This run uses the IHP SG13G2 PDK with a modified .lib file. The gates' delay, capacitance and power values were changed, so the results differ from those of the original IHP SG13G2. The other PDK files (.lef, .gds, wire RC) are unchanged.

--- src/rtl/ps2_pkg.sv ---
// Shared types and scan-code constants for the PS/2 set-2 key decoder.
package ps2_pkg;

   typedef enum logic [1:0] {
      ST_IDLE,
      ST_GOT_E0,
      ST_GOT_F0,
      ST_GOT_E0F0
   } ps2_state_e;

   localparam logic [7:0] PS2_PREFIX_EXT = 8'hE0;
   localparam logic [7:0] PS2_PREFIX_BRK = 8'hF0;
   localparam logic [7:0] PS2_LSHIFT     = 8'h12;
   localparam logic [7:0] PS2_RSHIFT     = 8'h59;
   localparam logic [7:0] PS2_CAPS       = 8'h58;
   localparam logic [7:0] PS2_RESP_BAT   = 8'hAA;
   localparam logic [7:0] PS2_RESP_ACK   = 8'hFA;
   localparam logic [7:0] PS2_RESP_ECHO  = 8'hEE;
   localparam logic [7:0] PS2_RESP_RSND  = 8'hFE;

   // 'release' is a reserved word, hence the short field names.
   typedef struct packed {
      logic       rel;
      logic       ext;
      logic [7:0] scan;
      logic [7:0] ascii;
   } ps2_event_t;

   function automatic logic is_dev_resp(input logic [7:0] b);
      return (b == PS2_RESP_BAT) || (b == PS2_RESP_ACK) ||
             (b == PS2_RESP_ECHO) || (b == PS2_RESP_RSND);
   endfunction

endpackage

--- src/rtl/ps2_ascii_lut.sv ---
// Combinational set-2 make code to ASCII translation with Shift/Caps handling.
module ps2_ascii_lut
   import ps2_pkg::*;
(
   input  logic [7:0] i_scan,
   input  logic       i_shift,
   input  logic       i_caps,
   output logic [7:0] o_ascii
);

   logic [7:0] lc;   // lowercase letter, 0 if not a letter
   logic [7:0] dg;   // unshifted digit-row char
   logic [7:0] ds;   // shifted digit-row char

   always_comb begin
      o_ascii = 8'h00;
      lc      = 8'h00;
      dg      = 8'h00;
      ds      = 8'h00;
      case (i_scan)
         8'h1C: lc = "a";  8'h32: lc = "b";  8'h21: lc = "c";  8'h23: lc = "d";
         8'h24: lc = "e";  8'h2B: lc = "f";  8'h34: lc = "g";  8'h33: lc = "h";
         8'h43: lc = "i";  8'h3B: lc = "j";  8'h42: lc = "k";  8'h4B: lc = "l";
         8'h3A: lc = "m";  8'h31: lc = "n";  8'h44: lc = "o";  8'h4D: lc = "p";
         8'h15: lc = "q";  8'h2D: lc = "r";  8'h1B: lc = "s";  8'h2C: lc = "t";
         8'h3C: lc = "u";  8'h2A: lc = "v";  8'h1D: lc = "w";  8'h22: lc = "x";
         8'h35: lc = "y";  8'h1A: lc = "z";
         8'h16: begin dg = "1"; ds = "!"; end
         8'h1E: begin dg = "2"; ds = "@"; end
         8'h26: begin dg = "3"; ds = "#"; end
         8'h25: begin dg = "4"; ds = "$"; end
         8'h2E: begin dg = "5"; ds = "%"; end
         8'h36: begin dg = "6"; ds = "^"; end
         8'h3D: begin dg = "7"; ds = "&"; end
         8'h3E: begin dg = "8"; ds = "*"; end
         8'h46: begin dg = "9"; ds = "("; end
         8'h45: begin dg = "0"; ds = ")"; end
         8'h29: o_ascii = 8'h20;
         8'h5A: o_ascii = 8'h0D;
         8'h66: o_ascii = 8'h08;
         8'h0D: o_ascii = 8'h09;
         default: o_ascii = 8'h00;
      endcase
      if (lc != 8'h00)
         o_ascii = (i_shift ^ i_caps) ? (lc - 8'h20) : lc;
      else if (dg != 8'h00)
         o_ascii = i_shift ? ds : dg;
   end

endmodule

--- src/rtl/ps2_key_decoder.sv ---
// Folds E0/F0 prefixes into key events, tracks Shift/Caps, queues events in a FWFT FIFO.
module ps2_key_decoder
   import ps2_pkg::*;
#(
   parameter int FIFO_DEPTH = 8,
   parameter int ADDR_W     = $clog2(FIFO_DEPTH)
) (
   input  logic              i_clk,
   input  logic              i_rst,
   input  logic [7:0]        i_byte,
   input  logic              i_byte_valid,
   input  logic              i_rd_en,
   output logic              o_valid,
   output logic [7:0]        o_scan,
   output logic              o_release,
   output logic              o_extended,
   output logic [7:0]        o_ascii,
   output logic [ADDR_W:0]   o_count,
   output logic              o_overflow,
   output logic              o_shift,
   output logic              o_caps
);

   ps2_state_e state_q, state_d;
   logic       lshift_q, lshift_d, rshift_q, rshift_d;
   logic       caps_q, caps_d, held_q, held_d;
   logic       emit, ev_rel, ev_ext;
   logic [7:0] lut_ascii;
   ps2_event_t ev;

   ps2_event_t        mem [FIFO_DEPTH];
   logic [ADDR_W-1:0] wr_ptr_q, rd_ptr_q;
   logic [ADDR_W:0]   count_q;
   logic              ovf_q;
   logic              full, pop, do_wr;

   ps2_ascii_lut u_lut (
      .i_scan  (i_byte),
      .i_shift (lshift_q | rshift_q),
      .i_caps  (caps_q),
      .o_ascii (lut_ascii)
   );

   always_comb begin
      state_d = state_q;
      emit    = 1'b0;
      ev_rel  = 1'b0;
      ev_ext  = 1'b0;
      if (i_byte_valid) begin
         case (state_q)
            ST_GOT_E0: begin
               if (i_byte == PS2_PREFIX_BRK)      state_d = ST_GOT_E0F0;
               else if (i_byte != PS2_PREFIX_EXT) begin
                  emit = 1'b1; ev_ext = 1'b1; state_d = ST_IDLE;
               end
            end
            ST_GOT_F0: begin
               if (i_byte == PS2_PREFIX_EXT)      state_d = ST_GOT_E0;
               else if (i_byte != PS2_PREFIX_BRK) begin
                  emit = 1'b1; ev_rel = 1'b1; state_d = ST_IDLE;
               end
            end
            ST_GOT_E0F0: begin
               // A stray prefix here restarts the sequence rather than emitting.
               if (i_byte == PS2_PREFIX_EXT)      state_d = ST_GOT_E0;
               else if (i_byte == PS2_PREFIX_BRK) state_d = ST_GOT_F0;
               else begin
                  emit = 1'b1; ev_ext = 1'b1; ev_rel = 1'b1; state_d = ST_IDLE;
               end
            end
            default: begin
               if (i_byte == PS2_PREFIX_EXT)      state_d = ST_GOT_E0;
               else if (i_byte == PS2_PREFIX_BRK) state_d = ST_GOT_F0;
               else if (!is_dev_resp(i_byte))     emit = 1'b1;
            end
         endcase
      end
   end

   always_comb begin
      lshift_d = lshift_q;
      rshift_d = rshift_q;
      caps_d   = caps_q;
      held_d   = held_q;
      if (emit && !ev_ext) begin
         if (i_byte == PS2_LSHIFT) lshift_d = !ev_rel;
         if (i_byte == PS2_RSHIFT) rshift_d = !ev_rel;
         if (i_byte == PS2_CAPS) begin
            // Auto-repeat of a held Caps Lock must not toggle again.
            if (!ev_rel && !held_q) caps_d = !caps_q;
            held_d = !ev_rel;
         end
      end
   end

   always_comb begin
      ev.rel   = ev_rel;
      ev.ext   = ev_ext;
      ev.scan  = i_byte;
      ev.ascii = (ev_rel || ev_ext) ? 8'h00 : lut_ascii;
   end

   assign full  = (count_q == (ADDR_W+1)'(FIFO_DEPTH));
   assign pop   = i_rd_en && (count_q != '0);
   assign do_wr = emit && (!full || pop);

   always_ff @(posedge i_clk) begin
      if (i_rst) begin
         state_q  <= ST_IDLE;
         lshift_q <= 1'b0;
         rshift_q <= 1'b0;
         caps_q   <= 1'b0;
         held_q   <= 1'b0;
         wr_ptr_q <= '0;
         rd_ptr_q <= '0;
         count_q  <= '0;
         ovf_q    <= 1'b0;
      end else begin
         state_q  <= state_d;
         lshift_q <= lshift_d;
         rshift_q <= rshift_d;
         caps_q   <= caps_d;
         held_q   <= held_d;
         if (do_wr) wr_ptr_q <= wr_ptr_q + ADDR_W'(1);
         if (pop)   rd_ptr_q <= rd_ptr_q + ADDR_W'(1);
         if (do_wr && !pop)      count_q <= count_q + (ADDR_W+1)'(1);
         else if (!do_wr && pop) count_q <= count_q - (ADDR_W+1)'(1);
         if (emit && full && !pop) ovf_q <= 1'b1;
      end
   end

   // When full with a simultaneous pop, the write slot is the head being popped.
   always_ff @(posedge i_clk) begin
      if (!i_rst && do_wr) mem[wr_ptr_q] <= ev;
   end

   assign o_valid    = (count_q != '0);
   assign o_scan     = o_valid ? mem[rd_ptr_q].scan  : 8'h00;
   assign o_release  = o_valid ? mem[rd_ptr_q].rel   : 1'b0;
   assign o_extended = o_valid ? mem[rd_ptr_q].ext   : 1'b0;
   assign o_ascii    = o_valid ? mem[rd_ptr_q].ascii : 8'h00;
   assign o_count    = count_q;
   assign o_overflow = ovf_q;
   assign o_shift    = lshift_q | rshift_q;
   assign o_caps     = caps_q;

endmodule
--- config.mk ---
export PLATFORM = ihp-sg13g2
export DESIGN_NAME = ps2_key_decoder
export DESIGN_NICKNAME = d
export VERILOG_FILES = /design/src/rtl/ps2_pkg.sv /design/src/rtl/ps2_ascii_lut.sv /design/src/rtl/ps2_key_decoder.sv
export SDC_FILE = /design/constraint.sdc
export NUM_CORES = 1
export LEC_CHECK = 0
export BUFFER_PORTS_ARGS = -buffer_cell sg13g2_buf_2
export CAP_MARGIN = 20
export CORE_ASPECT_RATIO = 0.5
export CORE_MARGIN = 20
export CORE_UTILIZATION = 65
export DETAILED_ROUTE_END_ITERATION = 12
export LIB_FILES = /design/modified/sg13g2_stdcell_typ_1p20V_25C.lib
export PLACE_DENSITY = 0.86
export SLEW_MARGIN = 20
export SYNTH_ARGS = -nofsm -noshare
export SYNTH_HDL_FRONTEND = slang
export SYNTH_SLANG_ARGS = --single-unit
--- constraint.sdc ---
create_clock -name i_clk -period 3.4 [get_ports i_clk]
set_input_delay 0.17 -clock i_clk [delete_from_list [all_inputs] [get_ports i_clk]]
set_output_delay 0.17 -clock i_clk [all_outputs]
set_load 0.005 [all_outputs]
--- ihp-sg13g2_excerpts/config.mk ---
# From ihp-sg13g2/config.mk (excerpt)
# A value set with ?= is a default, which the design's own settings replace.
export DONT_USE_CELLS += \
sg13g2_lgcp_1 \
sg13g2_sighold \
sg13g2_slgcp_1 \
sg13g2_dfrbp_2
export IO_PLACER_V ?= Metal2
export IO_PLACER_H ?= Metal3
export MIN_ROUTING_LAYER    ?= Metal2
export MAX_ROUTING_LAYER    ?= Metal5
--- ihp-sg13g2_excerpts/tech.lef ---
# From ihp-sg13g2/lef/sg13g2_tech.lef (excerpt)
LAYER Metal2
  TYPE ROUTING ;
  DIRECTION VERTICAL ;
  PITCH 0.48 ;
  WIDTH 0.20 ;
END Metal2
LAYER Metal3
  TYPE ROUTING ;
  DIRECTION HORIZONTAL ;
  PITCH 0.42 ;
  WIDTH 0.20 ;
END Metal3
LAYER Metal4
  TYPE ROUTING ;
  DIRECTION VERTICAL ;
  PITCH 0.48 ;
  WIDTH 0.20 ;
END Metal4
LAYER Metal5
  TYPE ROUTING ;
  DIRECTION HORIZONTAL ;
  PITCH 0.42 ;
  WIDTH 0.20 ;
END Metal5
# From ihp-sg13g2/lef/sg13g2_stdcell.lef (excerpt)
SITE CoreSite
  CLASS CORE ;
  SIZE 0.48 BY 3.78 ;
END CoreSite
--- ihp-sg13g2_excerpts/setRC.tcl ---
# From ihp-sg13g2/setRC.tcl (excerpt)
# kohm/um and pF/um, for estimates until the routed wires are extracted.
set_layer_rc -layer Metal2 -resistance 2.53519E-03 -capacitance 1.69121E-04
set_layer_rc -layer Metal3 -resistance 1.54329E-03 -capacitance 1.82832E-04
set_layer_rc -layer Metal4 -resistance 6.31424E-04 -capacitance 1.66454E-04
set_layer_rc -layer Metal5 -resistance 6.84051E-04 -capacitance 8.57431E-05
set_wire_rc -signal -resistance 2.07259E-03 -capacitance 1.73072E-04
set_wire_rc -clock -resistance 2.48603E-03 -capacitance 1.44812E-04
--- ihp-sg13g2_excerpts/modified/cells.lib ---
/* Modified .lib (not the original IHP SG13G2 values) */
/* An excerpt, not the whole library; the values are the modified ones that the flow read. It holds,
   for a selection of cell families, the type with the most total area after synthesis of the first
   run. It also covers part of the worst setup path after layout of the first run. Some of that
   path's arcs have their delay table, with only the index points near the path's slews and loads.
   Of an arc's conditions, only those that set its delay on the path are kept. Further tables are
   examples, with their first few index points only. Everything else is left out. */
/* /design/modified/sg13g2_stdcell_typ_1p20V_25C.lib (modified) */
library (sg13g2_stdcell_typ_1p20V_25C) {
  delay_model : table_lookup;
  capacitive_load_unit (1,pf);
  leakage_power_unit : "1pW";
  time_unit : "1ns";
  voltage_unit : "1V";
  nom_voltage : 1.2;
  power_lut_template (POWER_7x7ds1) {
    variable_1 : input_transition_time;
    variable_2 : total_output_net_capacitance;
  }
  lu_table_template (TIMING_DELAY_7x7ds1) {
    variable_1 : input_net_transition;
    variable_2 : total_output_net_capacitance;
  }
  power_lut_template (passive_POWER_7x1ds1) {
    variable_1 : input_transition_time;
  }
  cell (sg13g2_a21oi_1) {
    area : 9.072;
    cell_leakage_power : 131.649;
    pin (Y) {
      direction : "output";
      function : "!((A1*A2)+B1)";
      timing () {
        related_pin : "A1";
        timing_sense : negative_unate;
        timing_type : combinational;
        cell_rise (TIMING_DELAY_7x7ds1) {
          index_1 ("0.0966, 0.174");
          index_2 ("0.001, 0.0234");
          values ( \
            "0.107519, 0.31252", \
            "0.12837, 0.352909" \
          );
        }
      }
    }
    pin (A1) {
      direction : "input";
      capacitance : 0.00394824;
      rise_capacitance : 0.00391156;
      fall_capacitance : 0.00398492;
    }
    pin (A2) {
      direction : "input";
      capacitance : 0.00399483;
      rise_capacitance : 0.00405552;
      fall_capacitance : 0.00393414;
    }
    pin (B1) {
      direction : "input";
      capacitance : 0.00377056;
      rise_capacitance : 0.00386293;
      fall_capacitance : 0.0036782;
    }
  }
  cell (sg13g2_and2_1) {
    area : 9.072;
    cell_leakage_power : 183.021;
    pin (X) {
      direction : "output";
      function : "(A*B)";
      timing () {
        related_pin : "A";
        timing_sense : positive_unate;
        timing_type : combinational;
        cell_rise (TIMING_DELAY_7x7ds1) {
          index_1 ("0.0186, 0.0966, 0.174");
          index_2 ("0.001, 0.0234, 0.039");
          values ( \
            "0.0709383, 0.144538, 0.1913", \
            "0.105381, 0.180022, 0.226703", \
            "0.127984, 0.203509, 0.250431" \
          );
        }
      }
    }
    pin (A) {
      direction : "input";
      capacitance : 0.00266969;
      rise_capacitance : 0.00267159;
      fall_capacitance : 0.00266778;
    }
    pin (B) {
      direction : "input";
      capacitance : 0.00266293;
      rise_capacitance : 0.00271897;
      fall_capacitance : 0.00260688;
    }
  }
  cell (sg13g2_buf_2) {
    area : 9.072;
    pin (X) {
      direction : "output";
      function : "A";
      timing () {
        related_pin : "A";
        timing_sense : positive_unate;
        timing_type : combinational;
        cell_rise (TIMING_DELAY_7x7ds1) {
          index_1 ("0.0186, 0.0966, 0.174, 0.3294");
          index_2 ("0.001, 0.0468, 0.078");
          values ( \
            "0.0869059, 0.195613, 0.263449", \
            "0.144938, 0.255321, 0.323082", \
            "0.182486, 0.295165, 0.36303", \
            "0.236828, 0.356061, 0.422821" \
          );
        }
      }
    }
    pin (A) {
      direction : "input";
      capacitance : 0.00356219;
      rise_capacitance : 0.00362168;
      fall_capacitance : 0.00350271;
    }
  }
  cell (sg13g2_buf_8) {
    area : 23.5872;
    cell_leakage_power : 872.789;
    pin (X) {
      direction : "output";
      function : "A";
    }
    pin (A) {
      direction : "input";
      capacitance : 0.0116495;
      rise_capacitance : 0.011844;
      fall_capacitance : 0.0114549;
    }
  }
  cell (sg13g2_dfrbpq_1) {
    area : 48.9888;
    cell_leakage_power : 1061.87;
    pin (Q) {
      direction : "output";
      function : "IQ";
      timing () {
        related_pin : "CLK";
        timing_sense : non_unate;
        timing_type : rising_edge;
        cell_rise (TIMING_DELAY_7x7ds1) {
          index_1 ("0.0186, 0.0966, 0.174");
          index_2 ("0.108, 0.18, 0.3");
          values ( \
            "0.611421, 0.878318, 1.32294", \
            "0.662318, 0.929385, 1.37488", \
            "0.696473, 0.963435, 1.41079" \
          );
        }
      }
    }
    pin (CLK) {
      direction : "input";
      capacitance : 0.00304665;
      rise_capacitance : 0.00326629;
      fall_capacitance : 0.0027904;
      internal_power () {
        rise_power (passive_POWER_7x1ds1) {
          index_1 ("0.0186, 0.0966, 0.174");
          values ( \
            "0.0162388, 0.0156709, 0.0157097" \
          );
        }
      }
    }
    pin (D) {
      direction : "input";
      capacitance : 0.00156158;
      rise_capacitance : 0.00155048;
      fall_capacitance : 0.00157269;
    }
    pin (RESET_B) {
      direction : "input";
      capacitance : 0.00559533;
      rise_capacitance : 0.00560625;
      fall_capacitance : 0.00558622;
    }
    ff (IQ,IQN) {
      clear : "RESET_B'";
      clocked_on : "CLK";
      next_state : "D";
    }
  }
  cell (sg13g2_inv_1) {
    area : 5.4432;
    cell_leakage_power : 100.175;
    pin (Y) {
      direction : "output";
      function : "!(A)";
      timing () {
        related_pin : "A";
        timing_sense : negative_unate;
        timing_type : combinational;
        cell_rise (TIMING_DELAY_7x7ds1) {
          index_1 ("0.0186, 0.0966, 0.174");
          index_2 ("0.001, 0.0234, 0.039");
          values ( \
            "0.0347543, 0.143476, 0.216552", \
            "0.0673184, 0.215271, 0.291258", \
            "0.0835862, 0.272141, 0.356991" \
          );
        }
      }
    }
    pin (A) {
      direction : "input";
      capacitance : 0.00355564;
      rise_capacitance : 0.00361981;
      fall_capacitance : 0.00349148;
    }
  }
  cell (sg13g2_mux4_1) {
    area : 38.1024;
    cell_leakage_power : 846.255;
    pin (X) {
      direction : "output";
      function : "(A0*(!S0*!S1))+(A1*(S0*!S1))+(A2*(!S0*S1))+(A3*(S0*S1))";
      timing () {
        related_pin : "S0";
        timing_sense : positive_unate;
        timing_type : combinational;
        when : "(!A2 * A3 * S1)";
        cell_rise (TIMING_DELAY_7x7ds1) {
          index_1 ("0.174, 0.3294, 0.6408");
          index_2 ("0.001, 0.0234");
          values ( \
            "0.202569, 0.291691", \
            "0.249397, 0.342804", \
            "0.317846, 0.419635" \
          );
        }
      }
      internal_power () {
        related_pin : "S1";
        rise_power (POWER_7x7ds1) {
          index_1 ("0.0186, 0.0966");
          index_2 ("0.001, 0.0234, 0.039");
          values ( \
            "0.00684155, 0.00711682, 0.00715886", \
            "0.00711148, 0.00744489, 0.00746678" \
          );
        }
      }
    }
    pin (A0) {
      direction : "input";
      capacitance : 0.003478;
      rise_capacitance : 0.00353235;
      fall_capacitance : 0.00342365;
    }
    pin (A1) {
      direction : "input";
      capacitance : 0.00344968;
      rise_capacitance : 0.00350069;
      fall_capacitance : 0.00339867;
    }
    pin (A2) {
      direction : "input";
      capacitance : 0.00347631;
      rise_capacitance : 0.0035285;
      fall_capacitance : 0.00342413;
    }
    pin (A3) {
      direction : "input";
      capacitance : 0.00355351;
      rise_capacitance : 0.00360424;
      fall_capacitance : 0.00350277;
    }
    pin (S0) {
      direction : "input";
      capacitance : 0.010311;
      rise_capacitance : 0.0122883;
      fall_capacitance : 0.00833363;
    }
    pin (S1) {
      direction : "input";
      capacitance : 0.00627256;
      rise_capacitance : 0.00634163;
      fall_capacitance : 0.0062035;
    }
  }
  cell (sg13g2_nand2_1) {
    area : 7.2576;
    cell_leakage_power : 80.4331;
    pin (Y) {
      direction : "output";
      function : "!(A*B)";
      timing () {
        related_pin : "B";
        timing_sense : negative_unate;
        timing_type : combinational;
        cell_fall (TIMING_DELAY_7x7ds1) {
          index_1 ("0.0186, 0.0966");
          index_2 ("0.001, 0.0234");
          values ( \
            "0.0333079, 0.121766", \
            "0.0567097, 0.156807" \
          );
        }
      }
    }
    pin (A) {
      direction : "input";
      capacitance : 0.00308795;
      rise_capacitance : 0.00313257;
      fall_capacitance : 0.00304332;
    }
    pin (B) {
      direction : "input";
      capacitance : 0.00318659;
      rise_capacitance : 0.00331275;
      fall_capacitance : 0.00306041;
    }
  }
  cell (sg13g2_nor2_1) {
    area : 7.2576;
    cell_leakage_power : 159.213;
    pin (Y) {
      direction : "output";
      function : "!(A+B)";
      timing () {
        related_pin : "A";
        timing_sense : negative_unate;
        timing_type : combinational;
        cell_rise (TIMING_DELAY_7x7ds1) {
          index_1 ("0.0186, 0.0966");
          index_2 ("0.001, 0.0234, 0.039");
          values ( \
            "0.0629219, 0.259375, 0.394044", \
            "0.0984159, 0.30606, 0.441182" \
          );
        }
      }
    }
    pin (A) {
      direction : "input";
      capacitance : 0.00282783;
      rise_capacitance : 0.00280133;
      fall_capacitance : 0.00285434;
    }
    pin (B) {
      direction : "input";
      capacitance : 0.00271473;
      rise_capacitance : 0.00278328;
      fall_capacitance : 0.00264617;
    }
  }
  cell (sg13g2_o21ai_1) {
    area : 9.072;
    cell_leakage_power : 174.763;
    pin (Y) {
      direction : "output";
      function : "!((A1+A2)*B1)";
      timing () {
        related_pin : "A1";
        timing_sense : negative_unate;
        timing_type : combinational;
        cell_rise (TIMING_DELAY_7x7ds1) {
          index_1 ("0.0186, 0.0966, 0.174");
          index_2 ("0.001, 0.0234, 0.039");
          values ( \
            "0.0648363, 0.216918, 0.321054", \
            "0.0924879, 0.248351, 0.352762", \
            "0.110467, 0.275252, 0.380045" \
          );
        }
      }
      internal_power () {
        related_pin : "B1";
        rise_power (POWER_7x7ds1) {
          index_1 ("0.0186, 0.0966, 0.174");
          index_2 ("0.001, 0.0234");
          values ( \
            "0.00193328, 0.00251954", \
            "0.0017582, 0.0022501", \
            "0.00192746, 0.00208497" \
          );
        }
      }
    }
    pin (A1) {
      direction : "input";
      capacitance : 0.00445045;
      rise_capacitance : 0.00457272;
      fall_capacitance : 0.00432817;
    }
    pin (A2) {
      direction : "input";
      capacitance : 0.00440959;
      rise_capacitance : 0.00465635;
      fall_capacitance : 0.00416283;
    }
    pin (B1) {
      direction : "input";
      capacitance : 0.00423671;
      rise_capacitance : 0.0043555;
      fall_capacitance : 0.00411792;
    }
  }
  cell (sg13g2_or2_1) {
    area : 9.072;
    cell_leakage_power : 153.959;
    pin (X) {
      direction : "output";
      function : "(A+B)";
      timing () {
        related_pin : "A";
        timing_sense : positive_unate;
        timing_type : combinational;
        cell_rise (TIMING_DELAY_7x7ds1) {
          index_1 ("0.0186, 0.0966, 0.174");
          index_2 ("0.001, 0.0234, 0.039");
          values ( \
            "0.0682037, 0.148033, 0.200587", \
            "0.113172, 0.193634, 0.246252", \
            "0.142171, 0.223685, 0.276254" \
          );
        }
      }
    }
    pin (A) {
      direction : "input";
      capacitance : 0.00264156;
      rise_capacitance : 0.00263145;
      fall_capacitance : 0.00265166;
    }
    pin (B) {
      direction : "input";
      capacitance : 0.00245792;
      rise_capacitance : 0.00251339;
      fall_capacitance : 0.00240244;
    }
  }
  cell (sg13g2_tiehi) {
    area : 7.2576;
    cell_leakage_power : 107.422;
    pin (L_HI) {
      direction : "output";
      function : "1";
    }
  }
  cell (sg13g2_xnor2_1) {
    area : 14.5152;
    cell_leakage_power : 348.633;
    pin (Y) {
      direction : "output";
      function : "!(A^B)";
      timing () {
        related_pin : "A";
        timing_sense : non_unate;
        timing_type : combinational;
        cell_rise (TIMING_DELAY_7x7ds1) {
          index_1 ("0.0186, 0.0966");
          index_2 ("0.001, 0.0234");
          values ( \
            "0.0777864, 0.266573", \
            "0.117171, 0.312574" \
          );
        }
      }
    }
    pin (A) {
      direction : "input";
      capacitance : 0.00539692;
      rise_capacitance : 0.00542878;
      fall_capacitance : 0.00536506;
    }
    pin (B) {
      direction : "input";
      capacitance : 0.00488478;
      rise_capacitance : 0.00490523;
      fall_capacitance : 0.00486433;
    }
  }
}
# results with the modified .lib
## The excerpt's cells in the synthesized netlist of the first run

Cells by type:

| library cell | number | area of all instances (um^2) |
|---|---|---|
| dfrbpq_1 | 156 | 7642.3 |
| mux4_1 | 34 | 1295.5 |
| o21ai_1 | 95 | 861.8 |
| nand2_1 | 112 | 812.9 |
| buf_8 | 23 | 542.5 |
| a21oi_1 | 34 | 308.4 |
| nor2_1 | 36 | 261.3 |
| buf_2 | 12 | 108.9 |
| xnor2_1 | 6 | 87.1 |
| or2_1 | 9 | 81.6 |
| inv_1 | 12 | 65.3 |
| and2_1 | 7 | 63.5 |
| tiehi | 1 | 7.3 |
| other types (24) | 266 | 3359.9 |
| total | 803 | 15498.3 |

## Worst setup path after layout of the first run, arc by arc

Extracted parasitics: loads include the wires, and delays are computed at the effective capacitance, not at the whole load.

- Path type: flip-flop to output port
- Clock arrival at the launching flip-flop: 0.6989 ns

Arcs:

| library cell | timing arc | transitions | wire delay to the input (ns) | input transition (ns) | load (pF) | cell delay (ns) | arrival at the output (ns) |
|---|---|---|---|---|---|---|---|
| dfrbpq_1 | CLK->Q | rise->rise | 0.0000 | 0.0414 | 0.1372 | 0.7321 | 1.4310 |
| buf_8 | A->X | rise->rise | 0.0052 | 0.7445 | 0.1190 | 0.4209 | 1.8571 |
| buf_2 | A->X | rise->rise | 0.0035 | 0.1407 | 0.0550 | 0.2946 | 2.1551 |
| mux4_1 | S0->X | rise->rise | 0.0022 | 0.1849 | 0.0053 | 0.2231 | 2.3804 |
| nand2_1 | B->Y | rise->fall | 0.0000 | 0.0598 | 0.0116 | 0.0906 | 2.4710 |
| a21oi_1 | A1->Y | fall->rise | 0.0002 | 0.1052 | 0.0107 | 0.1994 | 2.6706 |
| buf_2 | A->X | rise->rise | 0.0002 | 0.1846 | 0.0097 | 0.2077 | 2.8786 |

- Arrival time: 2.8787 ns
- Data required time: 3.2300 ns
- Slack: 0.3513 ns

# results with the modified .lib
==> results of run 1 <==
cell usage in the layout (no fill, tap or decap), types with 7 or more instances in the layout:
cell type and count:
a22oi_1 9, tiehi 156, dfrbpq_1 156, mux2_1 69, or2_1 9, mux4_1 34
a221oi_1 8, nor4_1 10, and2_1 7, buf_1 85, nand2b_1 29, nand3_1 23
nor2b_1 13, nor3_1 22, buf_8 39, inv_1 12, nand2_1 112, o21ai_1 95
buf_16 16, nor2_1 36, buf_2 40, a21oi_1 34, nand4_1 8
tightest hold or removal path: cells and delay by family:
| family | cells | cell delay (ns) |
|---|---|---|
| AND/OR/NAND/NOR | 1 | 0.13 |
| buffers and inverters | 2 | 0.41 |
area by class of cell:
| cell class | count | area (um^2) |
|---|---|---|
| Inverter | 13 | 72.6 |
| Timing Repair Buffer | 131 | 1160 |
| Sequential cell | 156 | 7640 |
| Multi-Input combinational cell | 554 | 6630 |
| Tie cell | 157 | 1140 |
| Fill cell | 771 | 4890 |
| Clock buffer | 53 | 1530 |
cells by family (layout without fill, tap and decap cells):
group,count (synthesis),after routing,share of synthesized area
AO/OA/AOI/OAI,154,154,0.0961
AND/OR/NAND/NOR,287,287,0.158
multiplexers,103,103,0.164
other,2,157,0.000937
buffers and inverters,91,197,0.0784
XOR/XNOR,10,10,0.00937
flip-flops,156,156,0.493
registers in the layout, summed over array words and instances (netlist names), named ones only:
signal and flops:
rd_ptr_q 3, rshift_q 1, lshift_q 1, wr_ptr_q 3
o_caps 1, mem 136, o_overflow 1, state_q 2
held_q 1, o_count 4
per-layer routing:
| layer | vias to the layer above | wire, um |
|---|---|---|
| Metal2 | 3487 | 16900 |
| Metal3 | 447 | 14800 |
| Metal1 | 3359 | - |
| Metal4 | 10 | 2670 |
| Metal5 | - | 107 |
power by group through the flow:
stage	clock network (mW)	registers, mW	logic (mW)
after floorplan	0	4.38	0.512
after global placement	0	4.42	0.618
after detailed placement	0	4.43	0.642
after CTS	2.69	4.40	0.677
after global routing	2.78	4.42	0.744
final	2.70	4.40	0.693
per-stage QoR:
| step | utilization | power (mW) | std cells |
|---|---|---|---|
| 3_3_place_gp | 0.719 | 5.04 | 1007 |
| 2_1_floorplan | - | 4.90 | 958 |
| 6_report | 0.788 | 7.80 | 1064 |
| 4_1_cts | 0.788 | 7.77 | 1064 |
| 5_1_grt | 0.788 | 7.95 | 1064 |
| 3_5_place_dp | 0.719 | 5.08 | 1007 |
path summary, 6_finish.rpt:
kind	depth (start not counted)	start	slack, ns	to
worst min register to register	2	mem[3][16]	0.37	mem[3][16]
worst min-delay path	3	i_rst	0.06	o_count[3]
worst max-delay path	6	flop	0.35	o_ascii[5]
worst max register to register	7	state_q[0]	0.57	mem[7][10]
==> impl_metrics.yaml, run 1 <==
run_status:
  status: "finished with violations"
  violations: "max-fanout violations"
power_and_ir_drop:
  intPower_mw: 6.50
  seq_power_share: 0.565
  power.leakage_nw: 800
  p_comb_frac: 0.089
  switching_power_mw: 1.29
  clkPwrFrac: 0.346
  peakVddDrop_mv: 5.74
  power.density_nw_per_um2: 429
  switching_share: 0.166
floorplanning:
  tap_cells: 0
  die_w_um: 258
  start_util: 0.672
  ios: 38
  placementRows: 28
  die_y_um: 149
  dieArea_um2: 38500
  core_area_um2: 23100
cts:
  clock_path_buffers: 3
  path_clk_slew_ns: 0.04
  cts_buffers: 49
  clockRootBuffer: "buf_8"
  ctsHoldBuffers: 4
  cts_tree: "built"
  cts_setup_buffers: 0
  htree_levels: 5
  cts.sink_count: 156
  insertion_delay_ns: 0.71
  ctsResizeCount: 0
worst_setup_path:
  crit_path_end_kind: "primary output"
  critPathMaxFanout: 8
  path_cells: "buf_8 -> buf_2 -> mux4_1 -> nand2_1 -> a21oi_1 -> buf_2"
  critical_path_class: "flop to primary output"
  worstPathArrival_ns: 2.88
  cp.buffers_inverters: 3
  cp.required_ns: 3.23
  start_kind: "flop"
  cpPeakStageDelay_ns: 0.73
  path_delay_family: "buffers and inverters"
  cpMaxStageDelayCell: "dfrbpq_1"
  path_common_cell: "buf_2"
synth:
  ys_warn_count: 1
  ys_ff_latch: 156
  synth_top_area_cell: "dfrbpq_1"
  synth_area_leaders: "dfrbpq_1 (49%), mux4_1 (8.4%), mux2_1 (8.1%)"
  yosys-top-cells-count: "dfrbpq_1 (156), nand2_1 (112), o21ai_1 (95), mux2_1 (69), nor2_1 (36)"
  yosys.cell_count.top_type: "dfrbpq_1"
  syn-cell-area_um2: 15500
  yosysSeqAreaShare: 0.493
  syn_area_per_cell_um2: 19.3
  synth_flop_cell: "dfrbpq_1"
  syn_inst: 803
  synth_cell_types: 37
  synth_top_area_frac: 0.493
run:
  cap_viol_max_count: 0
global_route:
  grt_pass1_vias: 7262
  grt_use_total: 0.120
  antenna_found_initial: 0
  overflow: 0
  grt_pass1_wl_mm: 52.6
  grt_util_metal3: 0.182
  grt_max_degree: 17
  busiest_layer: "Metal2"
  use_metal4: 0.00613
  grt_use_metal2: 0.304
place:
  gp_congestion: 0.533
  place_hpwl_mm: 22.3
  pre_cts_ws_ns: 0.549
  placed_area_um2: 16600
  portBuffers: 36
sta:
  slew_headroom: 0.702
  period_minus_slack_ns: 3.05
  rsz0062_at_grt: "false"
  timing.final.crit_share: 0.897
  tns_ns: 0
  setup_viol: 0
  fanout_violations: 1
  clock-skew-final_ns: 0.0141
  finalWorstSetupSlack_ns: 0.351
  drv_slew: 0
  whs_ns: 0.0602
  max_clock_freq_mhz: 328
  tightest_slew_ns: 0.746
  hold_violations: 0
cells_and_area:
  nets: 1074
  area_growth_syn_to_layout_pct: 17.2
  design_area_um2: 18200
  drive_above_1_share: 0.0987
  antennaDiodeCount: 0
detailed_routing:
  drt_pass1_iterations: 6
  drc_errors: 0
  ant_nets: 0
  totalWireLength_mm: 34.4
  drt_iter0_drc: 607
  post_drt_wl_per_cell_um: 32.3
  vias: 7303
  vias_per_cell: 6.86
hold_path:
  hold_class: "input port to flop"
Power figures use the tool's default switching activity.
==> run 2: changes to the inputs <==
--- a/config.mk
+++ b/config.mk
@@ -7,7 +7,6 @@
 export LEC_CHECK = 0
 export BUFFER_PORTS_ARGS = -buffer_cell sg13g2_buf_2
 export CAP_MARGIN = 20
-export CORE_ASPECT_RATIO = 0.5
 export CORE_MARGIN = 20
 export CORE_UTILIZATION = 65
 export DETAILED_ROUTE_END_ITERATION = 12
# results with the modified .lib
==> impl_metrics.yaml, run 2 (synthesized netlist as in run 1, its figures left out) <==
hold_path:
  hold_class: "input port to flop"
  min_from: "i_byte[6]"
  min_to: "state_q[1]"
  whs_path_depth: 4
global_route:
  overflow: 0
  antenna_found_initial: 0
  grt_use_total: 0.102
  grt_max_degree: 17
  use_metal4: 0.00257
  grt_pass1_wl_mm: 45.2
  grt_pass1_vias: 6656
  grt_util_metal3: 0.145
  grt_use_metal2: 0.278
  busiest_layer: "Metal2"
run_status:
  status: "finished with violations"
  violations: "max-fanout violations"
worst_setup_path:
  cp-startpoint: "o_count[1]"
  worstPathArrival_ns: 2.86
  critical_path_class: "flop to primary output"
  r2r_cells: 7
  reg2reg_slack_ns: 0.84
  crit_path_end_kind: "primary output"
  cp.required_ns: 3.23
  timing.rr.end: "mem[7][2]"
  start_kind: "flop"
  reg2reg_from: "state_q[0]"
  critPathMaxFanout: 8
cts:
  htree_levels: 5
  path_clk_slew_ns: 0.04
  clockRootBuffer: "buf_8"
  cts.sink_count: 156
  cts_buffers: 49
  ctsHoldBuffers: 4
  insertion_delay_ns: 0.72
  ctsResizeCount: 0
  cts_setup_buffers: 0
  cts_tree: "built"
  clock_path_buffers: 3
sta:
  slew_headroom: 0.717
  rsz0062_at_grt: "false"
  clock-skew-final_ns: 0.0273
  fanout_violations: 1
  tns_ns: 0
  setup_viol: 0
  max_clock_freq_mhz: 330
  period_minus_slack_ns: 3.03
  finalWorstSetupSlack_ns: 0.367
  drv_slew: 0
  tightest_slew_ns: 0.711
  timing.final.crit_share: 0.892
  hold_violations: 0
cells_and_area:
  nets: 1063
  antennaDiodeCount: 0
  n_fill_cell: 909
  area_growth_syn_to_layout_pct: 16.2
  regMostFlops: "mem"
  mostFrequentLayoutCells: "dfrbpq_1 (156), tiehi (156), nand2_1 (112)"
  drive_above_1_share: 0.101
  largest_reg_flops: 136
detailed_routing:
  drt_iter0_drc: 523
  drt_pass1_iterations: 4
  vias: 6667
  vias_per_cell: 6.33
  drc_errors: 0
  post_drt_wl_per_cell_um: 27.6
  ant_nets: 0
  totalWireLength_mm: 29.0
place:
  place_hpwl_mm: 21.0
  pre_cts_ws_ns: 0.679
  portBuffers: 36
  gp_congestion: 0.511
power_and_ir_drop:
  fin_total_pwr_mw: 7.68
  power.leakage_nw: 805
  peakVddDrop_mv: 16.9
  power.density_nw_per_um2: 426
floorplanning:
  ios: 38
  start_util: 0.665
  placementRows: 40
  die_w_um: 194
  tap_cells: 0
  dieArea_um2: 37800
  die_y_um: 194
  core_area_um2: 23300
run:
  cap_viol_max_count: 0
-- run 2: critical path, stage by stage (launching register included) --
cell and delay [ns]:
dfrbpq_1 0.33, nor3_2 0.45, and2_1 0.34, buf_2 0.33, buf_1 0.35, a21oi_1 0.16
buf_2 0.19
-- run 2: how the worst max path moves through the flow --
| stage | endpoint | slack, ns |
|---|---|---|
| floorplan | o_count[0] | 1.37 |
| finish | o_release | 0.37 |
| detailed placement | mem[3][15] | 0.68 |
| CTS | o_scan[3] | 0.31 |
| global placement | mem[3][0] | 0.70 |
| global route | o_release | 0.16 |
-- run 2: stage by stage --
step / util / cell area (um^2) / std cells / hold slack [ns]
5_1_grt: 0.773 / 18000 / 1053 / 0.0254
3_3_place_gp: 0.705 / 16400 / 996 / 0.350
3_5_place_dp: 0.705 / 16400 / 996 / 0.356
2_1_floorplan: - / 16600 / 958 / 0.338
4_1_cts: 0.773 / 18000 / 1053 / 0.00237
6_report: 0.773 / 18000 / 1053 / 0.0362
-- run 2: final cells by class --
cell class / instances / area (um^2) / share of cell area
Clock buffer: 53 / 1530 / 0.0851
Sequential cell: 156 / 7640 / 0.424
Multi-Input combinational cell: 554 / 6630 / 0.368
Timing Repair Buffer: 120 / 1000 / 0.0557
Inverter: 13 / 72.6 / 0.00403
Tie cell: 157 / 1140 / 0.0632
-- run 2: routing by layer --
layer   wire length, um  share of wire
Metal5               13        0.00045
Metal3            11700           0.40
Metal2            15700           0.54
Metal4             1620          0.056
-- run 2: power breakdown --
part / total [mW] / switching [mW] / internal (mW)
registers: 4.39 / 0.135 / 4.25
logic: 0.651 / 0.328 / 0.323
clock network: 2.64 / 0.720 / 1.92
total: 7.68 / 1.18 / 6.50
==> run 3: changes to the inputs <==
--- a/config.mk
+++ b/config.mk
@@ -9,6 +9,7 @@
 export CAP_MARGIN = 20
 export CORE_MARGIN = 20
 export CORE_UTILIZATION = 65
+export CTS_BUF_LIST = sg13g2_buf_8
 export DETAILED_ROUTE_END_ITERATION = 12
 export LIB_FILES = /design/modified/sg13g2_stdcell_typ_1p20V_25C.lib
 export PLACE_DENSITY = 0.86
# results with the modified .lib
==> impl_metrics.yaml, run 3 (synthesized netlist as in run 1, its figures left out) <==
worst_setup_path:
  cpPeakStageDelay_ns: 0.45
  path_cells: "nor3_2 -> and2_1 -> buf_2 -> buf_1 -> a21oi_1 -> buf_2"
  critical_path_class: "flop to primary output"
  cpMaxStageDelayCell: "nor3_2"
  cp.required_ns: 3.23
  critPathMaxFanout: 8
  start_kind: "flop"
  path_common_cell: "buf_2"
  crit_path_end_kind: "primary output"
  worstPathArrival_ns: 2.77
cts:
  ctsResizeCount: 0
  cts_buffers: 49
  cts.sink_count: 156
  cts_tree: "built"
  clockRootBuffer: "buf_8"
  path_clk_slew_ns: 0.04
  htree_levels: 5
  cts_setup_buffers: 0
  ctsHoldBuffers: 0
  clock_path_buffers: 3
  insertion_delay_ns: 0.58
detailed_routing:
  wl_metal4_mm: 1.66
  wl_metal2_mm: 15.5
  ant_nets: 0
  drt_iter0_drc: 496
  drt_pass1_iterations: 4
  vias: 6678
  drc_errors: 0
  totalWireLength_mm: 28.8
  vias_per_cell: 6.37
  post_drt_wl_per_cell_um: 27.5
  wl_metal3_mm: 11.7
cells_and_area:
  regMostFlops: "mem"
  largest_reg_flops: 136
  antennaDiodeCount: 0
  fin_util: 0.755
  drive_above_1_share: 0.101
  mostFrequentLayoutCells: "dfrbpq_1 (156), tiehi (156), nand2_1 (112)"
  nets: 1059
  area_growth_syn_to_layout_pct: 13.5
  n_fill_cell: 980
floorplanning:
  placementRows: 40
  die_w_um: 194
  start_util: 0.665
  ios: 38
  core_area_um2: 23300
  tap_cells: 0
  dieArea_um2: 37800
  die_y_um: 194
power_and_ir_drop:
  peakVddDrop_mv: 5.17
  power.density_nw_per_um2: 403
  fin_total_pwr_mw: 7.10
  power.leakage_nw: 828
sta:
  timing.final.crit_share: 0.865
  rsz0062_at_grt: "false"
  setup_viol: 0
  fanout_violations: 1
  clock-skew-final_ns: 0.0189
  drv_slew: 0
  slew_headroom: 0.734
  tns_ns: 0
  tightest_slew_ns: 0.667
  whs_ns: 0.0852
  hold_violations: 0
  max_clock_freq_mhz: 340
  period_minus_slack_ns: 2.94
global_route:
  grt_max_degree: 17
  antenna_found_initial: 0
  grt_pass1_vias: 6604
  overflow: 0
  grt_use_total: 0.102
  grt_pass1_wl_mm: 45.1
place:
  portBuffers: 36
  gp_congestion: 0.511
  place_hpwl_mm: 21.0
run_status:
  violations: "max-fanout violations"
  status: "finished with violations"
run:
  cap_viol_max_count: 0
hold_path:
  hold_class: "input port to flop"
## run 3: area by class of cell
cell class	instances	area, um^2	share of cell area
clock buffer	49	1160	0.0657
multi-input combinational	554	6630	0.377
tie	157	1140	0.0648
inverter	13	72.6	0.00412
sequential	156	7640	0.434
timing repair buffer	116	938	0.0533
clock inverter	4	21.8	0.00124
## run 3: worst paths after layout
check / startpoint / end / slack [ns] / cells after the start
max reg2reg: state_q[0] / mem[3][15] / 0.80 / 7
min reg2reg: mem[5][17] / mem[5][17] / 0.37 / 2
max: o_count[1] / o_release / 0.46 / 6
min: i_byte[4] / state_q[0] / 0.09 / 4
## run 3: power breakdown
part,total (mW),internal (mW),switching (mW)
sequential,4.39,4.25,0.134
clock,2.06,1.42,0.644
combinational,0.650,0.320,0.329
## run 3: through the flow
| step | setup WS (ns) | instance area [um^2] | std cells |
|---|---|---|---|
| after floorplan | 1.37 | 16600 | 958 |
| after global placement | 0.701 | 16400 | 996 |
| after detailed placement | 0.679 | 16400 | 996 |
| after CTS | 0.432 | 17600 | 1049 |
| after global routing | 0.242 | 17600 | 1049 |
| final | 0.459 | 17600 | 1049 |
## run 3: routing by layer
layer,track usage,share of wire,up-vias
Metal1,-,-,3322
Metal2,0.275,0.54,3103
Metal3,0.147,0.41,253
Metal4,0.000933,0.058,0
Metal5,0,0,-
## run 3: worst max-delay path: cells and delay by family, from the launching register on
family / cells / cell delay (ns)
buf+inv: 3 / 0.90
simple gates: 2 / 0.79
flops: 1 / 0.33
compound gates: 1 / 0.19
